File: src/rtl/time_pkg.sv
// Shared types and constants for the MM:SS time keeper.
// The optional blink feature in time_keeper_ctrl is enabled with TIME_KEEPER_BLINK_EN.
package time_pkg;

    typedef enum logic [1:0] {
        STOP    = 2'd0,
        RUN     = 2'd1,
        SET_MIN = 2'd2,
        SET_SEC = 2'd3
    } state_e;

    localparam logic [3:0] BCD_MAX_UNITS = 4'd9;
    localparam logic [3:0] BCD_MAX_TENS  = 4'd5;
    localparam logic [3:0] DIGIT_BLANK   = 4'hF;

    // True in either of the two edit states.
    function automatic logic is_set_mode(input state_e s);
        return (s == SET_MIN) || (s == SET_SEC);
    endfunction

endpackage

File: src/rtl/bcd_mod60_counter.sv
// Two-digit BCD counter that counts 00..59 and wraps to 00.
// carry_out flags an increment at 59 when carry_en allows it to propagate.
module bcd_mod60_counter
    import time_pkg::*;
(
    input  logic       clk,
    input  logic       rst,
    input  logic       inc,
    input  logic       clr,
    input  logic       carry_en,
    output logic [3:0] units,
    output logic [3:0] tens,
    output logic       carry_out
);

    logic [3:0] units_q, units_d;
    logic [3:0] tens_q, tens_d;
    logic       at_max;

    // Next digit values: clear wins over increment.
    always_comb begin
        // NOTE: every comb output gets a default first so no path leaves it unassigned (no latch).
        units_d = units_q;
        tens_d  = tens_q;
        at_max  = (units_q == BCD_MAX_UNITS) && (tens_q == BCD_MAX_TENS);
        if (clr) begin
            units_d = '0;
            tens_d  = '0;
        end else if (inc) begin
            if (units_q == BCD_MAX_UNITS) begin
                units_d = '0;
                tens_d  = (tens_q == BCD_MAX_TENS) ? 4'd0 : tens_q + 4'd1;
            end else begin
                units_d = units_q + 4'd1;
            end
        end
        carry_out = inc && carry_en && at_max;
    end

    // Digit registers with synchronous reset.
    always_ff @(posedge clk) begin
        // NOTE: sequential state uses non-blocking assignments so all registers update together.
        if (rst) begin
            units_q <= '0;
            tens_q  <= '0;
        end else begin
            units_q <= units_d;
            tens_q  <= tens_d;
        end
    end

    assign units = units_q;
    assign tens  = tens_q;

endmodule

File: src/rtl/time_keeper_ctrl.sv
// MM:SS sequencer: run/stop/set FSM, seconds prescaler and BCD time counters.
// Define TIME_KEEPER_BLINK_EN to blank the edited digit pair on a blink cadence.
module time_keeper_ctrl
    import time_pkg::*;
#(
    parameter int TICKS_PER_SEC = 50_000_000,
    parameter int BLINK_TICKS   = 12_500_000
) (
    input  logic       clk,
    input  logic       rst,
    input  logic       start_stop,
    input  logic       mode,
    input  logic       inc,
    input  logic       clear,
    output logic [3:0] digit1,
    output logic [3:0] digit2,
    output logic [3:0] digit3,
    output logic [3:0] digit4,
    output logic [1:0] state,
    output logic       wrap
);

    localparam int PRESC_W = (TICKS_PER_SEC > 2) ? $clog2(TICKS_PER_SEC) : 1;
    localparam logic [PRESC_W-1:0] PRESC_LAST = PRESC_W'(TICKS_PER_SEC - 1);

    if (TICKS_PER_SEC < 2) begin : g_bad_ticks
        $error("TICKS_PER_SEC must be at least 2");
    end
    if (BLINK_TICKS < 1) begin : g_bad_blink
        $error("BLINK_TICKS must be at least 1");
    end

    state_e               state_q, state_d;
    logic [PRESC_W-1:0]   presc_q, presc_d;
    logic                 wrap_q, wrap_d;
    logic                 sec_tick;
    logic                 set_min_inc, set_sec_inc;
    logic                 sec_inc, min_inc;
    logic                 sec_carry, min_carry;
    logic [3:0]           sec_units, sec_tens, min_units, min_tens;

    // State register.
    always_ff @(posedge clk) begin
        if (rst) state_q <= STOP;
        else     state_q <= state_d;
    end

    // Next state; clear beats mode, mode beats start_stop.
    always_comb begin
        state_d = state_q;
        if (clear) begin
            state_d = STOP;
        end else begin
            case (state_q)
                STOP:    if (mode) state_d = SET_MIN;
                         else if (start_stop) state_d = RUN;
                RUN:     if (start_stop) state_d = STOP;
                SET_MIN: if (mode) state_d = SET_SEC;
                SET_SEC: if (mode) state_d = STOP;
                default: state_d = STOP;
            endcase
        end
    end

    // Prescaler, edit increments and wrap detection.
    always_comb begin
        sec_tick    = (state_q == RUN) && (presc_q == PRESC_LAST);
        set_min_inc = inc && !mode && (state_q == SET_MIN);
        set_sec_inc = inc && !mode && (state_q == SET_SEC);
        sec_inc     = sec_tick || set_sec_inc;
        min_inc     = sec_carry || set_min_inc;
        wrap_d      = min_carry && !clear;
        presc_d     = presc_q;
        if (clear || ((state_d == SET_MIN) && (state_q != SET_MIN))) begin
            presc_d = '0;
        end else if (state_q == RUN) begin
            presc_d = sec_tick ? '0 : presc_q + 1'b1;
        end
    end

    // Prescaler and wrap-pulse registers.
    always_ff @(posedge clk) begin
        if (rst) begin
            presc_q <= '0;
            wrap_q  <= 1'b0;
        end else begin
            presc_q <= presc_d;
            wrap_q  <= wrap_d;
        end
    end

    // Seconds carry into minutes only on a running tick, never during editing.
    bcd_mod60_counter u_sec (
        .clk       (clk),
        .rst       (rst),
        .inc       (sec_inc),
        .clr       (clear),
        .carry_en  (sec_tick),
        .units     (sec_units),
        .tens      (sec_tens),
        .carry_out (sec_carry)
    );

    bcd_mod60_counter u_min (
        .clk       (clk),
        .rst       (rst),
        .inc       (min_inc),
        .clr       (clear),
        .carry_en  (sec_tick),
        .units     (min_units),
        .tens      (min_tens),
        .carry_out (min_carry)
    );

`ifdef TIME_KEEPER_BLINK_EN
    localparam int BLINK_W = (BLINK_TICKS > 2) ? $clog2(BLINK_TICKS) : 1;
    localparam logic [BLINK_W-1:0] BLINK_LAST = BLINK_W'(BLINK_TICKS - 1);

    logic [BLINK_W-1:0] blink_cnt_q, blink_cnt_d;
    logic               blink_q, blink_d;

    // Blink cadence: runs only while editing, restarts on each edit increment.
    always_comb begin
        blink_cnt_d = blink_cnt_q;
        blink_d     = blink_q;
        if (!is_set_mode(state_d) || set_min_inc || set_sec_inc) begin
            blink_cnt_d = '0;
            blink_d     = 1'b0;
        end else if (is_set_mode(state_q)) begin
            if (blink_cnt_q == BLINK_LAST) begin
                blink_cnt_d = '0;
                blink_d     = !blink_q;
            end else begin
                blink_cnt_d = blink_cnt_q + 1'b1;
            end
        end
    end

    // Blink counter and phase registers.
    always_ff @(posedge clk) begin
        if (rst) begin
            blink_cnt_q <= '0;
            blink_q     <= 1'b0;
        end else begin
            blink_cnt_q <= blink_cnt_d;
            blink_q     <= blink_d;
        end
    end
`endif

    // Output mapping, with the edited pair blanked during the off phase.
    always_comb begin
        state  = state_q;
        wrap   = wrap_q;
        digit1 = sec_units;
        digit2 = sec_tens;
        digit3 = min_units;
        digit4 = min_tens;
`ifdef TIME_KEEPER_BLINK_EN
        if (blink_q && (state_q == SET_MIN)) begin
            digit3 = DIGIT_BLANK;
            digit4 = DIGIT_BLANK;
        end
        if (blink_q && (state_q == SET_SEC)) begin
            digit1 = DIGIT_BLANK;
            digit2 = DIGIT_BLANK;
        end
`endif
    end

endmodule
File: config.mk
export PLATFORM = ihp-sg13g2
export DESIGN_NAME = time_keeper_ctrl
export DESIGN_NICKNAME = d
export VERILOG_FILES = /design/src/rtl/time_pkg.sv /design/src/rtl/bcd_mod60_counter.sv /design/src/rtl/time_keeper_ctrl.sv
export SDC_FILE = /design/constraint.sdc
export NUM_CORES = 1
export LEC_CHECK = 0
export ABC_AREA = 1
export BUFFER_PORTS_ARGS = -buffer_cell sg13g2_buf_2
export CAP_MARGIN = 5
export CORE_MARGIN = 24
export CORE_UTILIZATION = 60
export CTS_BUF_LIST = sg13g2_buf_8
export DETAILED_ROUTE_END_ITERATION = 10
export PLACE_DENSITY_LB_ADDON = 0.1
export SYNTH_ARGS = -nofsm -noshare
export SYNTH_HDL_FRONTEND = slang
export SYNTH_SLANG_ARGS = --single-unit
File: constraint.sdc
create_clock -name clk -period 2.2 [get_ports clk]
set_clock_uncertainty 0.2 [all_clocks]
set_input_delay 0.44 -clock clk [delete_from_list [all_inputs] [get_ports clk]]
set_output_delay 0.44 -clock clk [all_outputs]
set_load 0.03 [all_outputs]
* After elaboration in Yosys (flattened, before gate mapping)
Cells that the tools add are included.
Storage, ports and cells: output and inout bits 19, bits in registers 45, input port bits 6
Operators by class: mux-type cells 12, eq/ne operators 10, reduce and logical (&&, ||, !) cells 22, add/subtract/negate cells 5
Operator list (count):
- $add 26x1->26 const B | 1
- $eq 26x26->1 const B | 1
- $mux 26 | 1
- $add 4x1->4 const B | 4
- $mux 4 | 4
- $logic_and 1x1->1 | 12
- $mux 2 | 6
- $eq 4x3->1 const B | 2
- $eq 4x4->1 const B | 2
- $pmux 2 s4 | 1
- $eq 2x2->1 const B | 3
- $reduce_and 2->1 | 2
- $reduce_or 2->1 | 2
- $logic_or 1x1->1 | 3
- $eq 2x1->1 const B | 1
- $logic_not 1->1 | 2
- $logic_not 2->1 | 1
- $ne 2x2->1 const B | 1

* Longest topological paths before layout
Gate-level depths: netlist of run 1.
word-level depth 10, gate-level depth with buffers 11

* Hierarchy
From an unflattened synthesis of run 1, not the netlist that was laid out.
Second synthesis, totals: cell total of the unflattened synthesis 295, area, all modules 4301.9 µm²
By module, submodules not included:
- time_keeper_ctrl | times used 1, sequential area each 1420.7 µm², area an instance 2741.6 µm², cells each 187
- bcd_mod60_counter | times used 2, sequential area each 391.9 µm², area an instance 780.2 µm², cells each 54

* Least setup slack after synthesis of run 1
Ideal clock, no wire load.
path type register -> register, start point register state_q[0] (netlist: state[0]), end point register u_min.tens_q[1] (netlist: u_min.tens[1]), cell stages (with the launch flop) 11, arrival 1.216 ns, period minus slack after synthesis 1.542 ns, setup time 0.126 ns, path slack 0.658 ns, cells stage by stage dfrbpq_1 -> inv_4 -> nor2_2 -> nand3b_1 -> nor3_2 -> nand4_1 -> nand2_2 -> nand2_2 -> nor2_2 -> nor2_1 -> nor3_2
On the way: cells in the longest elaborated chain, start to end 7, elaborated cells on any way between the ends 11, classes of those cells eq/ne: 3; reduce/logical: 8
Ends and longest elaborated chain:
- start, declared | line time_keeper_ctrl.sv:33 | state_e state_q, state_d;
- start signal, assigned | line time_keeper_ctrl.sv:45 | else state_q <= state_d;
- $eq 2x1->1 or $eq 2x2->1 (tied branches) | line time_keeper_ctrl.sv:67, time_keeper_ctrl.sv:69
- $logic_and 1x1->1 (on tied branches) | line time_keeper_ctrl.sv:67, time_keeper_ctrl.sv:69
- $logic_or 1x1->1 | line time_keeper_ctrl.sv:70 | sec_inc = sec_tick || set_sec_inc;
- $logic_and 1x1->1 (2 in a row) | line bcd_mod60_counter.sv:37 | carry_out = inc && carry_en && at_max;
- $logic_or 1x1->1 * | line time_keeper_ctrl.sv:71 | min_inc = sec_carry || set_min_inc;
- $reduce_and 2->1 (no source line) *
- end signal, assigned | line bcd_mod60_counter.sv:48 | tens_q <= tens_d;
- end, declared | line bcd_mod60_counter.sv:17 | logic [3:0] tens_q, tens_d;
Every way passes the cells marked *; elsewhere a longest branch is shown, timed or not. A chain may end at the register's enable or synchronous reset.

* Final worst setup path of run 1
start point register presc_q[20], end point register u_min.tens_q[1] (netlist: u_min.tens[1])
On the way: cells in the longest elaborated chain, start to end 7
Ends and longest elaborated chain:
- start, declared | line time_keeper_ctrl.sv:34 | logic [PRESC_W-1:0] presc_q, presc_d;
- start signal, assigned | line time_keeper_ctrl.sv:87 | presc_q <= presc_d;
- $eq 26x26->1 * | line time_keeper_ctrl.sv:67 | sec_tick = (state_q == RUN) && (presc_q == PRESC_LAST);
- $logic_and 1x1->1 * | line time_keeper_ctrl.sv:67
- $logic_or 1x1->1 | line time_keeper_ctrl.sv:70
- $logic_and 1x1->1 * (2 in a row) | line bcd_mod60_counter.sv:37
- $logic_or 1x1->1 * | line time_keeper_ctrl.sv:71
- $reduce_and 2->1 (no source line) *
Marks and branches as above.

==> results of run 1 <==
[layout make-up]
cell class	count	share of cell area
Inverter	37	0.0406
Multi-Input combinational cell	213	0.371
Sequential cell	45	0.429
Clock inverter	3	0.00318
Tie cell	45	0.0636
Clock buffer	9	0.0413
Timing Repair Buffer	30	0.0509
[layer usage]
metal | wire [um] | track usage | up-vias | part of all wire
Metal1 | - | - | 1132 | -
Metal2 | 4140 | 0.159 | 913 | 0.56
Metal5 | 0 | 0 | - | 0
Metal4 | 214 | 0 | 0 | 0.029
Metal3 | 2990 | 0.0857 | 43 | 0.41
[worst min-delay path by stage]
stage,endpoint,startpoint
after detailed placement,presc_q[19],presc_q[19]
after global routing,presc_q[19],presc_q[19]
after floorplan,presc_q[19],presc_q[19]
final,presc_q[19],presc_q[19]
after CTS,presc_q[19],presc_q[19]
after global placement,presc_q[19],presc_q[19]
[cell usage after synthesis, types with 2 or more instances]
cell type	number	area share
nor2b_1	17	0.036
nand3_1	23	0.048
nor4_1	3	0.0075
nor2_2	4	0.010
nor3_1	25	0.052
nand4_1	6	0.015
o21ai_1	8	0.017
inv_1	35	0.044
nor2_1	44	0.074
xnor2_1	5	0.017
nand2_1	33	0.055
dfrbpq_1	45	0.51
nand2_2	5	0.013
a21oi_1	23	0.048
nor3_2	4	0.015
nand3b_1	3	0.0088
nand2b_1	6	0.013
buf_1	2	0.0033
[registers in the layout, indices dropped and copies added, names as in the netlist]
signal,flops
u_min.tens,4
u_min.units,4
presc_q,26
u_sec.tens,4
wrap,1
u_sec.units,4
state,2
[through the flow]
stage	total power (uW)	utilization	hold slack (ns)
after floorplan	1150	-	0.0617
after global placement	1160	0.728	0.0753
after detailed placement	1160	0.728	0.0818
after CTS	1680	0.762	0.0897
after global routing	1720	0.762	0.110
final	1660	0.762	0.0841
[power by group]
| group | switching [uW] | internal [uW] |
|---|---|---|
| Clock | 205 | 305 |
| Combinational | 30.9 | 10.9 |
| Sequential | 2.39 | 1110 |
| Total | 238 | 1430 |
[critical path, cell delays in order (launching register included)]
cell and delay (ns):
dfrbpq_1 0.20, inv_1 0.07, nor3_1 0.18, inv_1 0.11, nor3_2 0.12, nand4_1 0.19, nand2_2 0.11, buf_1 0.13
nand2_2 0.10, nor2_2 0.08, nor2_1 0.05, nor3_2 0.06
[kinds of logic (layout without fill, tap and decap cells)]
group,Yosys count,count (layout),share of synthesized area
XOR/XNOR,5,5,0.0167
flip-flops,45,45,0.508
AO/OA/AOI/OAI,32,32,0.0681
other,1,45,0.00167
AND/OR/NAND/NOR,176,176,0.354
buffers and inverters,39,79,0.0514
==> impl_metrics.ini, run 1 <==
[logic_synthesis]
synth_area_um2 = 4340
ys.warnings.count = 1
syn_inst = 298
ys_seq_area_frac = 0.508
yosys_register_bits = 45
synth_top_flop_cell = dfrbpq_1
synth_cell_type_count = 25
postSynthAreaPerCell_um2 = 14.6

[worst_setup_path]
crit_fanout = 6
worstPathRequired_ns = 2.04
setup.worst_path.class = reg -> reg
end_kind = flip-flop
arrival_ns = 1.57
reg2reg_from = presc_q[20]
cp-start-kind = flip-flop
endpoint = u_min.tens[1]
ff2ff_path_depth = 11
rr_endpoint = u_min.tens[1]
crit_start = presc_q[20]
rrSetupSlack_ns = 0.48

[placed_design]
place_inst = 370
port_buffers = 24
post_dp_cell_area_um2 = 4910
pre_cts_ws_ns = 0.495
place_hpwl_um = 5690
place_congestion = 0.494

[route]
dr.first_iter.drc_count = 219
wl_per_cell_um = 19.2
via_count = 2088
drt_pass1_iterations = 4
vias_per_cell = 5.47
ant_nets = 0
drc = 0
wl_um = 7340

[die]
n_tap_cell = 0
rows = 21
start_util = 0.644
fp.dieH_um = 133
core_area_um2 = 6740
io_pins = 25
die_w_um = 133
dieArea_um2 = 17700

[cts]
htreeDepth = 3
clk_pin_slew_ns = 0.03
cts_tree = built
cts.sinks = 45
clk_latency_ns = 0.17
cts_buffer_depth = 2
post-cts-setup-buffers = 0
cts_buffers = 9
cts_root_buf = buf_8
hold_buffers = 0
cts_resized = 0

[power_and_ir_drop]
vdd_drop_max_uv = 1720
power.leakage_uw = 0.119
powerDensity_nw_per_um2 = 324

[sta]
fin_setup_tns_ns = 0
drv_fanout = 0
rsz0062_at_grt = false
drv_slew = 0
hold_viol = 0
worstMarginPinSlew_ns = 0.557
setup_ws_ns = 0.475
period_needed_ns = 1.72
slew-limit-headroom = 0.778
period_share = 0.784
setup_viol = 0
max_freq_mhz = 580

[worst_hold_path]
min_path_type = reg -> reg
min_path_cells = 2

[cells_and_area]
drive_above_1_share = 0.128
final_cell_area_um2 = 5140
ff_latch_area_um2 = 2200
layout_common_cells = dfrbpq_1 (45), tiehi (45), nor2_1 (44)
nets = 387
nFillCells = 317
area_growth_pct = 18.3
antennaDiodeCount = 0
final_cells = 382
multi_input_area_um2 = 1910

[grt]
global_route.usage.total = 0.0590
first_global_vias = 2043
overflow = 0
grt_pass1_wl_um = 12200
grt_start_max_net_pins = 9
grt_antenna_before_repair = 0

[run]
cap_violations = 0

[outcome]
status = completed
Power figures use the tool's default switching activity.
==> run 2, diff against run 1 <==
--- a/config.mk
+++ b/config.mk
@@ -5,11 +5,11 @@
 export SDC_FILE = /design/constraint.sdc
 export NUM_CORES = 1
 export LEC_CHECK = 0
-export ABC_AREA = 1
+export ABC_AREA = 0
 export BUFFER_PORTS_ARGS = -buffer_cell sg13g2_buf_2
 export CAP_MARGIN = 5
 export CORE_MARGIN = 24
-export CORE_UTILIZATION = 60
+export CORE_UTILIZATION = 54
 export CTS_BUF_LIST = sg13g2_buf_8
 export DETAILED_ROUTE_END_ITERATION = 10
 export PLACE_DENSITY_LB_ADDON = 0.1
==> constraint.sdc (replaced) <==
create_clock -name clk -period 1.5 [get_ports clk]
set_clock_uncertainty 0.2 [all_clocks]
set_input_delay 0.3 -clock clk [delete_from_list [all_inputs] [get_ports clk]]
set_output_delay 0.3 -clock clk [all_outputs]
set_load 0.03 [all_outputs]
==> run 2 against run 1 <==
Against the previous run: the run now ends with setup timing unresolved; global-route usage about the same; critical path depth down 4; die area up 7.7%; synthesized cell count decreased by 10%; non-clock buffer count increased by 66; worst setup slack worse by 0.49 ns; design area is 12% higher; sequential cell count is the same; final cell count is 9.2% higher; largest power group unchanged.
==> impl_metrics.ini, run 2 <==
[outcome]
status = finished with violations
violations = setup timing

[sta]
max_freq_mhz = 659
timing.hold.ws_ns = 0.116
period_needed_ns = 1.52
hold_viol = 0
period_share = 1.01
slew-limit-headroom = 0.905
rsz0062_at_grt = true
setup_viol = 5
setup_ws_ns = -0.0167
worstMarginPinSlew_ns = 0.239
drv_slew = 0
drv_fanout = 0

[cells_and_area]
multi_input_area_um2 = 2070
drive_above_1_share = 0.151
ff_latch_area_um2 = 2210
nets = 418
regMostFlops = presc_q
area_growth_pct = 31.3
antennaDiodeCount = 0
final_common_cell = buf_1
layout_common_cells = buf_1 (60), tiehi (45), dfrbpq_1 (42)
largest_reg_flops = 26
nFillCells = 362

[cts]
clk_latency_ns = 0.17
cts_root_buf = buf_8
cts.sinks = 45
cts_tree = built
htreeDepth = 3
cts_buffer_depth = 2
clk_pin_slew_ns = 0.03
cts_buffers = 9

[route]
via_count = 2147
dr.first_iter.drc_count = 132
drc = 0
vias_per_cell = 5.15
drt_pass1_iterations = 4
wl_per_cell_um = 18.9
wl_um = 7870
ant_nets = 0

[die]
die_w_um = 138
io_pins = 25
dieArea_um2 = 19100
core_area_um2 = 7800
fp.dieH_um = 138
n_tap_cell = 0
rows = 23
start_util = 0.562

[worst_setup_path]
arrival_ns = 1.36
worstPathRequired_ns = 1.35
end_kind = flip-flop
cp-start-kind = flip-flop
setup.worst_path.class = reg -> reg
ff2ff_path_depth = 7
crit_fanout = 4

[power_and_ir_drop]
power.leakage_uw = 0.155
powerDensity_nw_per_um2 = 430
vdd_drop_max_uv = 7740

[logic_synthesis]
ys.warnings.count = 1
synth_top_flop_cell = dfrbpq_1
synth_largest_area_cell = dfrbpq_1
ys_seq_area_frac = 0.503
synth_area_um2 = 4380
yosys_register_bits = 45
synth_area_leaders = dfrbpq_1 (50%), nor2_1 (6.5%), xnor2_1 (5.0%), nand3_1 (4.3%), a21oi_1 (2.9%)
syn_inst = 267
synth_cell_type_count = 33
yosys.area.top_type_share = 0.503
postSynthAreaPerCell_um2 = 16.4
synth.most_common_cell = dfrbpq_1
netlist_top_cells_count = dfrbpq_1 (45), nor2_1 (39), nand3_1 (21)

[placed_design]
pre_cts_ws_ns = -0.0973
port_buffers = 24
place_hpwl_um = 5910
place_congestion = 0.476

[grt]
overflow = 0
global_route.usage.total = 0.0587
grt_start_max_net_pins = 9
first_global_vias = 2241
grt_antenna_before_repair = 0
grt_pass1_wl_um = 12900

[worst_hold_path]
min_path_cells = 2
min_path_type = reg -> reg

[run]
cap_violations = 0
==> run 2: cell types whose count changed after synthesis, sizes merged, moves of 5 or more <==
| cell | change |
|---|---|
| xnor2 | +10 |
| nor2b | -13 |
| xor2 | +8 |
| inv | -20 |
| nor2 | -9 |
| mux2 | +5 |
| o21ai | +6 |
| a21oi | -8 |
| nand2 | -25 |
| nor3 | -17 |
==> run 2: metrics by stage <==
step	power, uW	TNS [ns]	utilization	std cells	area, um2
detailed placement	1700	-0.765	0.682	389	5320
global placement	1700	-0.423	0.682	389	5320
global route	2550	-3.41	0.738	417	5760
floorplan	1680	-0.0342	-	311	4700
CTS	2490	-0.346	0.729	412	5690
finish	2480	-0.0590	0.738	417	5760
==> run 2: critical path, stage by stage (launching register included) <==
cell	delay, ns
dfrbpq_1	0.18
nand4_1	0.16
nor4_2	0.19
buf_1	0.14
and3_1	0.14
o21ai_1	0.14
or3_1	0.17
a21oi_1	0.07
==> run 2: cell families after synthesis <==
logic type             after synthesis  synth area share
AO/OA/AOI/OAI                       33            0.0737
XOR/XNOR                            23            0.0762
buffers and inverters               23            0.0344
flip-flops                          45             0.503
multiplexers                         5            0.0207
other                                1           0.00166
AND/OR/NAND/NOR                    137             0.291
==> run 2: layout make-up <==
cell class / count / area share
sequential: 45 / 0.384
inverter: 17 / 0.0161
multi-input combinational: 198 / 0.359
clock buffer: 9 / 0.0369
clock inverter: 7 / 0.00662
tie: 45 / 0.0567
timing repair buffer: 96 / 0.141
==> run 2: timing repair <==
action / 4_1_cts / 5_1_grt
hold endpoints to repair: 0 / 0
pin swaps: 18 / 9
gates resized for setup: 12 / 8
setup endpoints to repair: 16 / 32
setup buffers: 7 / 5
hold buffers: 0 / 0
==> run 2: layer usage <==
metal | GRT usage | wire length [um] | vias to the layer above
Metal1 | - | - | 1204
Metal2 | 0.157 | 4490 | 911
Metal3 | 0.0860 | 3170 | 32
Metal4 | 0 | 202 | 0
Metal5 | 0 | 0 | -
==> run 2: power by group <==
group | switching, uW | internal, uW
logic | 42.2 | 19.4
clock network | 330 | 455
registers | 1.65 | 1630
==> run 2: path summary, 6_finish.rpt <==
path | start | endpoint | slack (ns)
worst min register to register | presc_q[19] | presc_q[19] | 0.12
worst max-delay path | presc_q[20] | u_sec.units[2] | -0.02
worst max register to register | presc_q[20] | u_sec.units[2] | -0.02
worst min-delay path | presc_q[19] | presc_q[19] | 0.12
==> run 3, diff against run 2 <==
==> constraint.sdc (replaced) <==
create_clock -name clk -period 1.5 [get_ports clk]
set_clock_uncertainty 0.2 [all_clocks]
set_input_delay 0.075 -clock clk [delete_from_list [all_inputs] [get_ports clk]]
set_output_delay 0.075 -clock clk [all_outputs]
set_load 0.03 [all_outputs]
==> run 3 against run 2 <==
Against the previous run: the flow still finishes with violations (setup timing); sequential share of layout area is 0.40 points lower; non-clock buffer count is 4 lower; fmax is 4.0% lower; clock power is 2% lower; final cell count is 0.96% lower; sequential power hardly changed; via count stayed put; worst hold slack worse by 0.085 ns; core utilization is 0.91 points higher; worst setup slack worse by 0.063 ns; critical endpoint is now u_min.units[2]; largest power group unchanged; highest routed layer unchanged.
==> impl_metrics.ini, run 3 (synthesis results as in run 2) <==
[run]
cap_violations = 0

[die]
fp.dieH_um = 138
die_w_um = 138
dieArea_um2 = 19100
core_area_um2 = 7800
io_pins = 25
start_util = 0.562
rows = 23
n_tap_cell = 0

[worst_hold_path]
min_path_type = in -> reg

[grt]
first_global_vias = 2221
grt_antenna_before_repair = 0
global_route.usage.total = 0.0596
grt_start_max_net_pins = 9
grt_pass1_wl_um = 13000
overflow = 0

[cts]
cts_tree = built
cts.sinks = 45
cts_buffer_depth = 2
cts_buffers = 9
clk_latency_ns = 0.17
cts_root_buf = buf_8
clk_pin_slew_ns = 0.03
htreeDepth = 3

[worst_setup_path]
arrival_ns = 1.43
end_kind = flip-flop
worstPathRequired_ns = 1.35
setup.worst_path.class = reg -> reg
cp-start-kind = flip-flop
crit_fanout = 3

[cells_and_area]
drive_above_1_share = 0.174
nets = 414
layout_common_cells = buf_1 (50), tiehi (45), dfrbpq_1 (40)
area_growth_pct = 32.9
largest_reg_flops = 26
regMostFlops = presc_q
final_cells = 413
antennaDiodeCount = 0
final_common_cell = buf_1
fin_util = 0.747

[sta]
drv_fanout = 0
timing.hold.ws_ns = 0.0305
period_share = 1.05
max_freq_mhz = 633
period_needed_ns = 1.58
drv_slew = 0
setup_viol = 13
worstMarginPinSlew_ns = 0.231
hold_viol = 0
slew-limit-headroom = 0.908
setup_ws_ns = -0.0796
rsz0062_at_grt = true

[power_and_ir_drop]
clkPwrFrac = 0.313
power.leakage_uw = 0.152
powerDensity_nw_per_um2 = 424
p_sw_uw = 363
switching_share = 0.147
power_frac_comb = 0.027
seqPwrFrac = 0.660
vdd_drop_max_uv = 3260
p_int_uw = 2110

[route]
drc = 0
metal4_wirelength_um = 265
via_count = 2147
vias_per_cell = 5.20
drt_pass1_iterations = 4
metal3_length_um = 3110
dr.first_iter.drc_count = 145
wl_um = 7900
wl_metal2_um = 4530
wl_per_cell_um = 19.1
ant_nets = 0

[placed_design]
pre_cts_ws_ns = -0.117
place_congestion = 0.475
place_hpwl_um = 5920
port_buffers = 24
place_inst = 387

[outcome]
violations = setup timing
status = finished with violations
-- run 3: cell count changes in the layout (fill, tap and decap cells not counted), moves of 2 or more --
cell,delta
dfrbpq_1,-2
nand2_1,-2
nand2_2,+2
buf_1,-10
buf_8,+3
dlygate4sd3_1,+3
dfrbpq_2,+2
-- run 3: per-stage QoR --
| step | cell area, um2 | setup TNS [ns] | total power [uW] |
|---|---|---|---|
| 6_report | 5830 | -0.422 | 2470 |
| 5_1_grt | 5830 | -1.92 | 2550 |
| 4_1_cts | 5700 | -0.0570 | 2490 |
| 3_5_place_dp | 5310 | -0.852 | 1700 |
| 3_3_place_gp | 5310 | -0.500 | 1700 |
| 2_1_floorplan | 4700 | -0.0342 | 1680 |
-- run 3: critical path: stages, from the launching register on --
cell	delay, ns
dfrbpq_2	0.19
nand4_1	0.18
buf_1	0.12
nor4_2	0.11
nand4_1	0.14
buf_4	0.12
buf_8	0.08
nand2_2	0.04
nand3_1	0.11
mux2_1	0.16
-- run 3: path summary, 6_finish.rpt --
path | startpoint | end | slack, ns | cells past startpoint
worst min-delay path | start_stop | state[0] | 0.03 | 4
worst min register to register | presc_q[19] | presc_q[19] | 0.11 | 2
worst max register to register | presc_q[12] | u_min.units[2] | -0.08 | 9
worst max-delay path | presc_q[12] | u_min.units[2] | -0.08 | 9
-- run 3: power groups by stage --
stage,combinational (uW),sequential [uW],clock [uW]
after global placement,58.5,1640,0
after floorplan,33.7,1650,0
after CTS,64.3,1630,795
after detailed placement,59.4,1640,0
after global routing,76.4,1630,841
final,67.6,1630,773
-- run 3: cell type report --
type                    instances  area, um2
clock buffers                   9        212
clock inverters                 7       38.1
fillers                       358       1980
inverters                      17       92.5
multi-input cells             198       2090
flip-flops and latches         45       2210
tie cells                      45        327
repair buffers                 92        858
-- run 3: what timing repair did --
action,in CTS,in global routing
pin swaps,16,18
setup endpoints to repair,23,28
resized for setup,9,23
endpoints found under the hold margin,3,0
hold buffers,3,0
setup buffers,6,4
-- run 3: metal layers --
metal,GRT usage,part of all wire
Metal2,0.160,0.57
Metal4,0.000479,0.034
Metal5,0,0
Metal3,0.0865,0.39
